--- config.mk ---
export PLATFORM = ihp-sg13g2
export DESIGN_NAME = desc_fifo_reader
export DESIGN_NICKNAME = d
export VERILOG_FILES = /design/src/rtl/desc_fifo_pkg.sv /design/src/rtl/desc_ram_2p.sv /design/src/rtl/desc_fifo_reader.sv
export SDC_FILE = /design/constraint.sdc
export NUM_CORES = 1
export LEC_CHECK = 0
export BUFFER_PORTS_ARGS = -buffer_cell sg13g2_buf_4
export CAP_MARGIN = 20
export CELL_PAD_IN_SITES_DETAIL_PLACEMENT = 1
export CELL_PAD_IN_SITES_GLOBAL_PLACEMENT = 1
export CORE_AREA = 20 20 126 129
export CTS_CLUSTER_SIZE = 5
export DETAILED_ROUTE_END_ITERATION = 8
export DIE_AREA = 0 0 146 149
export PLACE_DENSITY_LB_ADDON = 0.1
export SYNTH_ARGS = -nofsm -noshare
export SYNTH_HDL_FRONTEND = slang
export SYNTH_HIERARCHICAL = 1
export SYNTH_SLANG_ARGS = --single-unit
--- constraint.sdc ---
create_clock -name clk -period 2.05 [get_ports clk]
set_input_delay 0.205 -clock clk [delete_from_list [all_inputs] [get_ports clk]]
set_output_delay 0.205 -clock clk [all_outputs]
set_load 0.02 [all_outputs]
--- src/rtl/desc_fifo_pkg.sv ---
// desc_fifo_pkg: shared widths and pointer-compare helpers for the descriptor queue
package desc_fifo_pkg;
  localparam int DESC_W = 11;
  localparam int DESC_AW = 2;
  localparam string STATS_MACRO = "DESC_FIFO_STATS_EN";
  function automatic logic ptr_empty(input logic [15:0] a, input logic [15:0] b);
    return a == b;
  endfunction
  function automatic logic ptr_full(input logic [15:0] a, input logic [15:0] b, input int unsigned aw);
    return (a ^ b) == (16'd1 << aw);
  endfunction
endpackage

--- src/rtl/desc_ram_2p.sv ---
// desc_ram_2p: dual-port distributed RAM, registered write, asynchronous read
module desc_ram_2p
  import desc_fifo_pkg::*;
#(
  parameter int D_WIDTH = DESC_W,
  parameter int A_WIDTH = DESC_AW
) (
  input  logic               clk,
  input  logic               we,
  input  logic [A_WIDTH-1:0] waddr,
  input  logic [D_WIDTH-1:0] wdata,
  input  logic [A_WIDTH-1:0] raddr,
  output logic [D_WIDTH-1:0] rdata
);
  logic [D_WIDTH-1:0] mem [2**A_WIDTH];
  always_ff @(posedge clk)
    if (we) mem[waddr] <= wdata;
  assign rdata = mem[raddr];
endmodule

--- src/rtl/desc_fifo_reader.sv ---
// desc_fifo_reader: descriptor queue with registered valid/ready output stage; DESC_FIFO_STATS_EN adds drop_cnt/level
module desc_fifo_reader
  import desc_fifo_pkg::*;
#(
  parameter int D_WIDTH = DESC_W,
  parameter int A_WIDTH = DESC_AW
) (
  input  logic               clk,
  input  logic               rst_n,
  input  logic               wr_en,
  input  logic [D_WIDTH-1:0] wr_data,
  output logic               wr_full,
  output logic               wr_ovf,
  output logic               rd_valid,
  input  logic               rd_ready,
  output logic [D_WIDTH-1:0] rd_data,
  output logic               rd_empty
`ifdef DESC_FIFO_STATS_EN
  ,
  output logic [15:0]        drop_cnt,
  output logic [A_WIDTH+1:0] level
`endif
);
  logic [A_WIDTH:0] wr_ptr, rd_ptr, wr_ptr_nxt, rd_ptr_nxt;
  logic [D_WIDTH-1:0] ram_q;
  logic ram_empty, wr_acc, load;
  assign ram_empty = ptr_empty(16'(wr_ptr), 16'(rd_ptr));
  assign wr_acc = wr_en & ~wr_full;
  // load decision uses pre-edge ram_empty: no write-to-read bypass
  assign load = ~ram_empty & (~rd_valid | rd_ready);
  assign wr_ptr_nxt = wr_ptr + {{A_WIDTH{1'b0}}, wr_acc};
  assign rd_ptr_nxt = rd_ptr + {{A_WIDTH{1'b0}}, load};
  assign rd_empty = ram_empty & ~rd_valid;
  desc_ram_2p #(.D_WIDTH(D_WIDTH), .A_WIDTH(A_WIDTH)) u_ram (
    .clk  (clk),
    .we   (wr_acc),
    .waddr(wr_ptr[A_WIDTH-1:0]),
    .wdata(wr_data),
    .raddr(rd_ptr[A_WIDTH-1:0]),
    .rdata(ram_q)
  );
  always_ff @(posedge clk or negedge rst_n)
    if (!rst_n) begin
      wr_ptr   <= '0;
      rd_ptr   <= '0;
      wr_full  <= 1'b0;
      wr_ovf   <= 1'b0;
      rd_valid <= 1'b0;
      rd_data  <= '0;
    end else begin
      wr_ptr   <= wr_ptr_nxt;
      rd_ptr   <= rd_ptr_nxt;
      wr_full  <= ptr_full(16'(wr_ptr_nxt), 16'(rd_ptr_nxt), A_WIDTH);
      wr_ovf   <= wr_en & wr_full;
      rd_valid <= load ? 1'b1 : (rd_ready & ram_empty) ? 1'b0 : rd_valid;
      rd_data  <= load ? ram_q : rd_data;
    end
`ifdef DESC_FIFO_STATS_EN
  always_ff @(posedge clk or negedge rst_n)
    if (!rst_n) drop_cnt <= '0;
    else if (wr_en & wr_full & (drop_cnt != 16'hFFFF)) drop_cnt <= drop_cnt + 16'd1;
  assign level = {1'b0, wr_ptr - rd_ptr} + {{(A_WIDTH+1){1'b0}}, rd_valid};
`endif
endmodule

Word-level counts from Yosys, hierarchy flattened
Memory sizes are Yosys's and may differ from the RTL's. A register that Yosys moved wholly into a read port is not among the register bits. Cells that the tools add are included.

Bits of input ports: 15. Logic and storage cells: 26. Register bits: 9. Output and inout port bits: 15. Memory bits (writable): 44. Memories: 1.

Memory list: u_ram.mem (depth 4, width 11, read ports 1, clocked after Yosys merged registers in 1, write ports 1, line desc_ram_2p.sv:15) `logic [D_WIDTH-1:0] mem [2**A_WIDTH];`.

Reduce and logical (&&, ||, !) cells: 2. Bitwise operators: 10. Equal/unequal tests: 2. Multiplexer cells: 4. $add $sub $neg: 2.

Operators by type and width (count): $add A3 B1 Y3 (2); $and A1 B1 Y1 (5); $mux W1 (4); $eq A3 B3 Y1 (1); $eq A3 B3 Y1 const B (1); $not A1 Y1 (3); $xor A3 B3 Y3 (1); $reduce_bool A2 Y1 (1); $logic_not A1 Y1 (1); $or A1 B1 Y1 (1).

Logic depth before layout (Yosys ltp)
Gate-level depths: netlist (run 1).

Word-level depth: 6. Mapped depth: 6. Gate-level depth less buffers: 5.

Hierarchy
The synthesis (run 1) kept the hierarchy.

Modules (own cells, without submodules): desc_ram_2p (cells each 112, area an instance 3547.2 um2, instances 1, seq. area each 2155.5 um2); desc_fifo_reader (cells each 69, area an instance 1618.4 um2, instances 1, seq. area each 979.8 um2).

Worst setup path after synthesis (run 1)
OpenSTA, ideal clock, no wires.

Path kind: register to register. From: reg wr_ptr[1]. To: reg rd_data[0], read port of u_ram.mem. Buffers on the path: 2. Data required time: 1.932 ns. Arrival: 0.985 ns. Setup time: 0.118 ns. Cell stages (with the launch flop): 7. Slack: 0.947 ns. Clock period less this slack: 1.103 ns. Path through: dfrbpq_1 > xnor2_1 > nand3_1 > and2_1 > buf_4 > buf_8 > mux2_1.

Longest elaborated chain between the ends: 3.

RTL lines: start: declaration (line desc_fifo_reader.sv:24) `logic [A_WIDTH:0] wr_ptr, rd_ptr, wr_ptr_nxt, rd_ptr_nxt;`; start signal: assignment (line desc_fifo_reader.sv:51) `wr_ptr <= wr_ptr_nxt;`; $eq A3 B3 Y1 (line desc_fifo_pkg.sv:7) `return a == b;`; $not A1 Y1 (line desc_fifo_reader.sv:30) `assign load = ~ram_empty & (~rd_valid | rd_ready);`; $and A1 B1 Y1 (line desc_fifo_reader.sv:30); end: declaration (line desc_fifo_reader.sv:16) `output logic [D_WIDTH-1:0] rd_data,`.

Every way passes these cells. A chain may end at the register's enable or synchronous reset.

Worst setup path after layout (run 1)
From: reg rd_ptr[0]. To: reg rd_data[8], read port of u_ram.mem.

Longest elaborated chain between the ends: 3.

RTL lines: start: declaration (line desc_fifo_reader.sv:24); start signal: assignment (line desc_fifo_reader.sv:52) `rd_ptr <= rd_ptr_nxt;`; $eq A3 B3 Y1 (line desc_fifo_pkg.sv:7); $not A1 Y1 (line desc_fifo_reader.sv:30); $and A1 B1 Y1 (line desc_fifo_reader.sv:30).

Parallel ways exist; a longest one is shown, timed or not.

==> results_dict.tcl, run 1 <==
set metrics [dict create \
    status "finished, violations left" \
    violations "max-fanout violations" \
    p_total_w 0.00527 \
    drv_fanout 1 \
    worst_slew_margin_rel_pct 84.8 \
    place_congestion 0.486 \
    cts_tree "built" \
    pwr-share-seq_pct 53.2 \
    htree_levels 4 \
    grt_start_max_net_pins 17 \
    drt_first_iter_violations 60 \
    cts.path.max_buffers 2 \
    power_switching_w 0.00116 \
    fillCellCount 637 \
    p_per_area_nw_per_um2 843 \
    ios 30 \
    cts_hold_buf 0 \
    synth_area_leaders "dfrbpq_1 (61%), mux2_1 (20%), mux4_1 (8.1%)" \
    grt-ovfl-total 0 \
    p_sw_share_pct 22.0 \
    synth_common_cells "dfrbpq_1 (64), mux2_1 (57), mux4_1 (11)" \
    cts.reportedPaths.clkPinSlew_ns 0.03 \
    synth_cells 181 \
    avgRoutedWirePerCell_um 29.3 \
    tap_cells 0 \
    viasPerCell 5.87 \
    fin_crit_ns 1.46 \
    numCtsBuffers 17 \
    numPortBuffers 29 \
    worstHoldStart "wr_en" \
    area_growth_pct 21.0 \
    grt_pass1_vias 1827 \
    setup_viol 0 \
    drt_pass1_iterations 3 \
    clock-skew-final_ns 0.00232 \
    avgSynthCellArea_um2 28.5 \
    max_cap_violations 0 \
    cts_root_buf "buf_4" \
    fin_crit_sh_pct 71.4 \
    die_w_um 146 \
    cts_sinks 64 \
    die_h_um 149 \
    core_area_um2 11200 \
    required_ns 2.26 \
    hold_class "in2reg" \
    critPathKind "reg2reg" \
    antenna_found_initial 0 \
    fin_ws_ns 0.586 \
    grt_pass1_wl_mm 12.9 \
    p_comb_share_pct 29.4 \
    synth.top_cell.area_share_pct 60.7 \
    crit_start "rd_ptr[0]" \
    grt_setup_unrepaired "false" \
    post_cts_resized 0 \
    fin_setup_tns_ns 0 \
    tightest_slew_ns 0.381 \
    critPathArrivalTime_ns 1.67 \
    synth-seq-cells 64 \
    yosysWarnings 4 \
    synth_area_um2 5170 \
    track_usage_pct 5.58 \
    intPower_w 0.00411 \
    p_leak_nw 334 \
    clk_latency_ns 0.33 \
    clkPwrFrac_pct 17.4 \
    ir_drop_v 0.00473 \
    finalHoldViolCount 0 \
    vias 1613 \
    ys_types 26 \
    postCtsSetupRepairBufs 0 \
    end_kind "register" \
    start_util_pct 46.2 \
    ys.flop_type "dfrbpq_1" \
    worstPathMaxFanout 8 \
    dp_hpwl_mm 5.90 \
    reg2reg_depth 4 \
    drc 0 \
    drt-total-wl_mm 8.06 \
    timing.rr.start "rd_ptr[0]" \
    ys_seq_area_share_pct 60.7 \
    drive_gt1_share_pct 18.2 \
    start_kind "register" \
    holdPathStages 2 \
    report.final.slew_viol_count 0 \
    antenna_cells 0 \
    max_freq_ghz 0.683 \
    fp-row-count 28 \
    final_nets 292 \
    die-area_um2 21800 \
    yosysMostFrequentCell "dfrbpq_1" \
    dp_slack_ns 0.551 \
    synth_top_area_cell "dfrbpq_1" \
    drtAntennaViolNets 0 \
]
==> final timing paths <==
| check | to | slack, ns |
|---|---|---|
| hold / removal | wr_ovf | 0.03 |
| setup reg to reg | rd_data[8] | 0.59 |
| min in group asynchronous | rd_data[7] | 0.08 |
| hold reg to reg | wr_ovf | 0.31 |
| max in group asynchronous | rd_data[3] | 1.67 |
| setup / recovery | rd_data[8] | 0.59 |
==> cells by family after synthesis <==
group	synth area share (%)
muxes	28.1
DFF	60.7
and+or+nand+nor	4.25
buffers and inverters	3.20
xor gates and xnor gates	2.53
AOI/OAI and AO/OA	1.05
other	0.140
==> per-layer routing <==
metal	wire (µm)	up-vias	global-route usage [%]	share of wire, %
Metal4	0	0	0	0
Metal2	4250	745	13.6	53
Metal5	0	-	0	0
Metal1	-	868	-	-
Metal3	3810	0	9.30	47
==> cell type report <==
| class | count | area, µm² | share of cell area [%] |
|---|---|---|---|
| Inverter | 4 | 29.0 | 0.465 |
| Clock buffer | 17 | 392 | 6.27 |
| Tie cell | 44 | 319 | 5.11 |
| Multi-Input combinational cell | 104 | 1860 | 29.7 |
| Timing Repair Buffer | 42 | 515 | 8.25 |
| Sequential cell | 64 | 3140 | 50.2 |
==> state kept, by name, indices dropped and copies added, names as in the netlist <==
name / cells
rd_ptr: 3
wr_full: 1
rd_data: 11
rd_valid: 1
u_ram/mem: 44
wr_ptr: 3
wr_ovf: 1
==> stage by stage <==
| stage | hold slack, ns | instance area (µm²) | instances | utilization [%] |
|---|---|---|---|---|
| detailed placement | 0.308 | 5860 | 258 | 52.4 |
| finish | 0.0309 | 6250 | 275 | 55.9 |
| global route | 0.00341 | 6250 | 275 | 55.9 |
| global placement | 0.303 | 5860 | 258 | 52.4 |
| floorplan | 0.292 | 5480 | 224 | - |
| CTS | 0.0185 | 6250 | 275 | 55.9 |
==> worst max-delay path, stage by stage (launching register included) <==
cell      delay (ns)
dfrbpq_1        0.20
buf_1           0.30
buf_1           0.40
mux4_1          0.34
mux2_1          0.12
==> layout by cell type, fill, tap and decap left out, drive strengths merged, types with 2 or more instances in the layout <==
cell type,instances
xnor2,8
buf,59
nand2,2
nand3,7
inv,4
nand2b,2
and2,4
nor3,2
mux2,57
a21o,2
tiehi,44
mux4,11
dfrbpq,64
==> power groups by stage <==
stage,Combinational [W],Sequential [W],Clock (W)
after floorplan,0.00117,0.00282,0
after global placement,0.00153,0.00282,0
after detailed placement,0.00156,0.00282,0
after CTS,0.00157,0.00281,0.000939
after global routing,0.00167,0.00286,0.000988
final,0.00155,0.00280,0.000916
Power figures use the tool's default switching activity.
==> run 2: changes to the inputs <==
==> constraint.sdc (replaced) <==
create_clock -name clk -period 1.35 [get_ports clk]
set_input_delay 0.135 -clock clk [delete_from_list [all_inputs] [get_ports clk]]
set_output_delay 0.135 -clock clk [all_outputs]
set_load 0.02 [all_outputs]
==> run 2 against run 1 <==
  * The run still ends with max-fanout violations unresolved
  * Combinational power increased by 59%
  * Clock power increased by 53%
  * Sequential share of layout area decreased by 2.1 points
  * Hold slack improved by 0.071 ns
  * First-iteration DRC count decreased by 32%
  * Cell count increased by 8.0%
  * Non-clock buffer count increased by 22
  * Setup slack got worse by 0.48 ns
  * Die area unchanged
  * Clock-buffer cell count unchanged
  * Largest cell class unchanged
  * Largest power group unchanged
==> results_dict.tcl, run 2 (same netlist as run 1, synthesis figures left out) <==
set metrics [dict create \
    top_regs "u_ram/mem: 44 flops, rd_data: 11 flops" \
    grt-ovfl-total 0 \
    drc 0 \
    critPathArrivalTime_ns 1.45 \
    worst_slew_margin_rel_pct 86.1 \
    antenna_cells 0 \
    setup_viol 0 \
    track_usage_pct 5.61 \
    drt_first_iter_violations 41 \
    numPortBuffers 29 \
    start_util_pct 46.2 \
    fillCellCount 632 \
    cts.path.max_buffers 2 \
    cts_sinks 64 \
    viasPerCell 5.63 \
    htree_levels 4 \
    finalHoldViolCount 0 \
    drv_fanout 1 \
    fin_crit_ns 1.24 \
    hold_ws_ns 0.102 \
    p_leak_nw 318 \
    dp_slack_ns 0.147 \
    antenna_found_initial 0 \
    critPathKind "in2reg" \
    grt_pass1_vias 1891 \
    drtAntennaViolNets 0 \
    numCtsBuffers 17 \
    area_growth_pct 26.5 \
    slowest_stage "dlygate4sd3_1" \
    vias 1672 \
    core_area_um2 11200 \
    largest_reg_flops 44 \
    required_ns 1.56 \
    start_kind "input port" \
    clk_latency_ns 0.33 \
    place_congestion 0.485 \
    final_nets 314 \
    cts_tree "built" \
    fin_crit_sh_pct 92.0 \
    max_cap_violations 0 \
    die_w_um 146 \
    ios 30 \
    worstPathMaxFanout 7 \
    status "finished, violations left" \
    max_stage_delay_ns 0.35 \
    metal4_length_um 89 \
    largest-register "u_ram/mem" \
    grt_pass1_wl_mm 12.9 \
    grt_setup_unrepaired "false" \
    tap_cells 0 \
    avgRoutedWirePerCell_um 27.9 \
    die-area_um2 21800 \
    fp-row-count 28 \
    p_per_area_nw_per_um2 1240 \
    cts.reportedPaths.clkPinSlew_ns 0.03 \
    violations "max-fanout violations" \
    wl_metal3_mm 3.77 \
    wirelength_metal2_mm 4.42 \
    drive_gt1_share_pct 18.5 \
    cts_root_buf "buf_4" \
    fin_setup_tns_ns 0 \
    clock-skew-final_ns 0.00649 \
    hold_class "in2reg" \
    layout_commonest_cell "dfrbpq_1" \
    path_cells "dlygate4sd3_1 -> buf_4 -> nor2b_1 -> inv_2 -> nor3_2 -> buf_1 -> mux2_1" \
    ir_drop_v 0.00764 \
    layout_common_cells "dfrbpq_1 (62), mux2_1 (57), tiehi (44)" \
    dp_hpwl_mm 5.97 \
    end_kind "register" \
    die_h_um 149 \
    report.final.slew_viol_count 0 \
    drt-total-wl_mm 8.28 \
    fin_ws_ns 0.108 \
    max_freq_ghz 0.805 \
    drt_pass1_iterations 4 \
    grt_start_max_net_pins 17 \
    tightest_slew_ns 0.348 \
]
==> run 2: cell types whose count changed in the layout (fill, tap and decap cells not counted), sizes merged <==
cell,change
dlygate4sd3,+13
buf,+9
==> run 2: timing repair <==
action | in CTS | in global routing
setup endpoints to repair | 1 | 1
hold endpoints to repair | 15 | 18
pin swaps | 1 | 2
hold buffers | 7 | 6
gates resized for setup | 0 | 3
setup buffers | 1 | 2
==> run 2: cell type report <==
class / count / area [µm²] / share of cell area [%]
sequential: 64 / 3140 / 48.0
tie: 44 / 319 / 4.89
multi-input combinational: 104 / 1860 / 28.4
clock buffer: 17 / 392 / 6.00
timing repair buffer: 64 / 798 / 12.2
inverter: 4 / 29.0 / 0.444
==> run 2: path summary, 6_finish.rpt <==
path,startpoint,end,slack (ns),cells past startpoint
setup / recovery,wr_en,u_ram/mem[0][3],0.11,7
hold / removal,rd_ready,rd_valid,0.10,3
setup reg to reg,rd_ptr[1],rd_ptr[1],0.12,8
hold reg to reg,u_ram/mem[0][10],u_ram/mem[0][10],0.32,1
max in group asynchronous,rst_n,rd_data[3],0.65,3
min in group asynchronous,rst_n,rd_data[1],0.38,2
==> run 2: worst max-delay path: cells and delay by family <==
kind	cells	cell delay, ns
AND/OR/NAND/NOR	2	0.34
multiplexers	1	0.21
buffers and inverters	4	0.76
==> run 2: metal layers <==
metal | up-vias | part of all wire, % | GRT usage [%]
Metal3 | 14 | 46 | 9.15
Metal5 | - | 0 | 0
Metal1 | 913 | - | -
Metal4 | 0 | 1.1 | 0.0871
Metal2 | 745 | 53 | 13.9
==> run 2: stage by stage <==
step | util, % | std cells | cell area [µm²] | total power [W]
2_1_floorplan | - | 224 | 5480 | 0.00605
3_3_place_gp | 52.8 | 264 | 5900 | 0.00664
3_5_place_dp | 52.8 | 264 | 5900 | 0.00669
4_1_cts | 57.4 | 289 | 6420 | 0.00813
5_1_grt | 58.5 | 297 | 6540 | 0.00849
6_report | 58.5 | 297 | 6540 | 0.00810
==> run 2: power by group <==
group	switching, W	total, W	internal, W
Clock	0.000512	0.00140	0.000891
Combinational	0.000933	0.00246	0.00152
Sequential	0.000337	0.00424	0.00390
==> run 3: changes to the inputs <==
==> constraint.sdc (replaced) <==
create_clock -name clk -period 1.25 [get_ports clk]
set_input_delay 0.125 -clock clk [delete_from_list [all_inputs] [get_ports clk]]
set_output_delay 0.125 -clock clk [all_outputs]
set_load 0.02 [all_outputs]
==> run 3 against run 2 <==
  * The flow still finishes with violations (max-fanout violations)
  * First-iteration DRC count is 9.8% higher
  * Register-to-register slack hardly changed
  * Non-clock buffer count is 5 higher
  * Critical endpoint is now wr_full
  * Combinational power is 11% higher
  * Largest cell class unchanged
==> results_dict.tcl, run 3 (same netlist as run 1, synthesis figures left out) <==
set metrics [dict create \
    track_usage_pct 5.50 \
    numPortBuffers 29 \
    finalHoldViolCount 0 \
    fin_setup_tns_ns 0 \
    placed_cells 267 \
    clock-skew-final_ns 0.00240 \
    tightest_slew_ns 0.274 \
    cts_tree "built" \
    drt-total-wl_mm 8.14 \
    start_kind "input port" \
    fillCellCount 635 \
    design_area_um2 6600 \
    worst-path-buf-inv 2 \
    ios 30 \
    avgRoutedWirePerCell_um 26.9 \
    report.final.slew_viol_count 0 \
    max_freq_ghz 0.830 \
    ir_drop_v 0.00776 \
    path_cells "dlygate4sd3_1 -> buf_4 -> nor2b_1 -> xor2_1 -> nand3_1 -> mux2_1 -> a22oi_1" \
    layout_common_cells "dfrbpq_1 (64), mux2_1 (57), tiehi (44)" \
    dp_hpwl_mm 6.02 \
    cp_top_family "buffers and inverters" \
    fin_crit_ns 1.21 \
    slowest_stage "dlygate4sd3_1" \
    max_cap_violations 0 \
    cts.path.max_buffers 2 \
    fin_crit_sh_pct 96.4 \
    end_kind "register" \
    drtAntennaViolNets 0 \
    die_w_um 146 \
    p_per_area_nw_per_um2 1330 \
    grt-ovfl-total 0 \
    status "finished, violations left" \
    drt_first_iter_violations 45 \
    hold_class "in2reg" \
    reg2reg_setup_slack_ns 0.11 \
    antenna_cells 0 \
    tap_cells 0 \
    drc 0 \
    dp_slack_ns 0.0914 \
    layout_commonest_cell "dfrbpq_1" \
    cts_sinks 64 \
    numCtsBuffers 17 \
    die-area_um2 21800 \
    largest-register "u_ram/mem" \
    worstPathMaxFanout 5 \
    die_h_um 149 \
    stdcell_count 302 \
    max_stage_delay_ns 0.36 \
    required_ns 1.45 \
    top_regs "u_ram/mem: 44 flops, rd_data: 11 flops" \
    place_congestion 0.483 \
    drive_gt1_share_pct 18.9 \
    fp-row-count 28 \
    drv_fanout 1 \
    core_area_um2 11200 \
    finish.utilization_pct 59.1 \
    fin_ws_ns 0.0446 \
    cts_root_buf "buf_4" \
    viasPerCell 5.55 \
    grt_start_max_net_pins 17 \
    critPathArrivalTime_ns 1.40 \
    antenna_found_initial 0 \
    worst_slew_margin_rel_pct 89.1 \
    htree_levels 4 \
    start_util_pct 46.2 \
    violations "max-fanout violations" \
    setup_viol 0 \
    final_nets 319 \
    area_growth_pct 27.8 \
    grt_pass1_vias 1928 \
    critPathKind "in2reg" \
    largest_reg_flops 44 \
    drt_pass1_iterations 3 \
    clk_latency_ns 0.33 \
    grt_pass1_wl_mm 13.0 \
    vias 1676 \
    cts.reportedPaths.clkPinSlew_ns 0.03 \
    p_leak_nw 316 \
    place_area_um2 5960 \
]
==> run 3: worst register-to-register path: cells and delay by family (launching register included) <==
kind	cells	stage delay, ns
multiplexers	1	0.14
XOR/XNOR	1	0.26
flip-flops	1	0.20
AO/OA/AOI/OAI	1	0.08
AND/OR/NAND/NOR	2	0.32
==> run 3: per-layer routing <==
metal   GRT usage [%]  wire, µm  share of wire (%)  vias up
Metal1              -         -                  -      921
Metal2           13.6      4330                 53      755
Metal3           9.04      3810                 47        0
Metal4              0         0                  0        0
Metal5              0         0                  0        -
==> run 3: area by class of cell <==
type	count	area (µm²)	area share (%)
Sequential cell	64	3140	47.5
Inverter	4	29.0	0.440
Multi-Input combinational cell	104	1860	28.1
Tie cell	44	319	4.84
Timing Repair Buffer	69	867	13.1
Clock buffer	17	392	5.94
==> run 3: path summary, 6_finish.rpt <==
| check | start | end | depth (start not counted) |
|---|---|---|---|
| max reg2reg | wr_full | wr_full | 5 |
| min reg2reg | u_ram/mem[0][10] | u_ram/mem[0][10] | 1 |
| min | rd_ready | rd_valid | 3 |
| max in group asynchronous | rst_n | rd_data[9] | 3 |
| max | wr_en | wr_full | 7 |
| min in group asynchronous | rst_n | wr_ptr[1] | 2 |
==> run 3: per-stage QoR <==
stage	power [W]	hold WS [ns]
after floorplan	0.00654	0.212
after global placement	0.00722	0.283
after detailed placement	0.00728	0.284
after CTS	0.00884	0.0890
after global routing	0.00920	0.0930
final	0.00878	0.102
==> run 3: power by group <==
part	total, W	switching (W)	internal [W]
logic	0.00273	0.00102	0.00170
registers	0.00455	0.000349	0.00420
clock network	0.00150	0.000536	0.000961
total	0.00878	0.00191	0.00687
==> run 3: what timing repair did <==
action | in CTS | in global routing
pin swaps | 1 | 4
resized for setup | 0 | 1
endpoints found under the setup margin | 1 | 2
hold endpoints to repair | 39 | 0
setup buffers | 1 | 4
hold buffers | 13 | 0
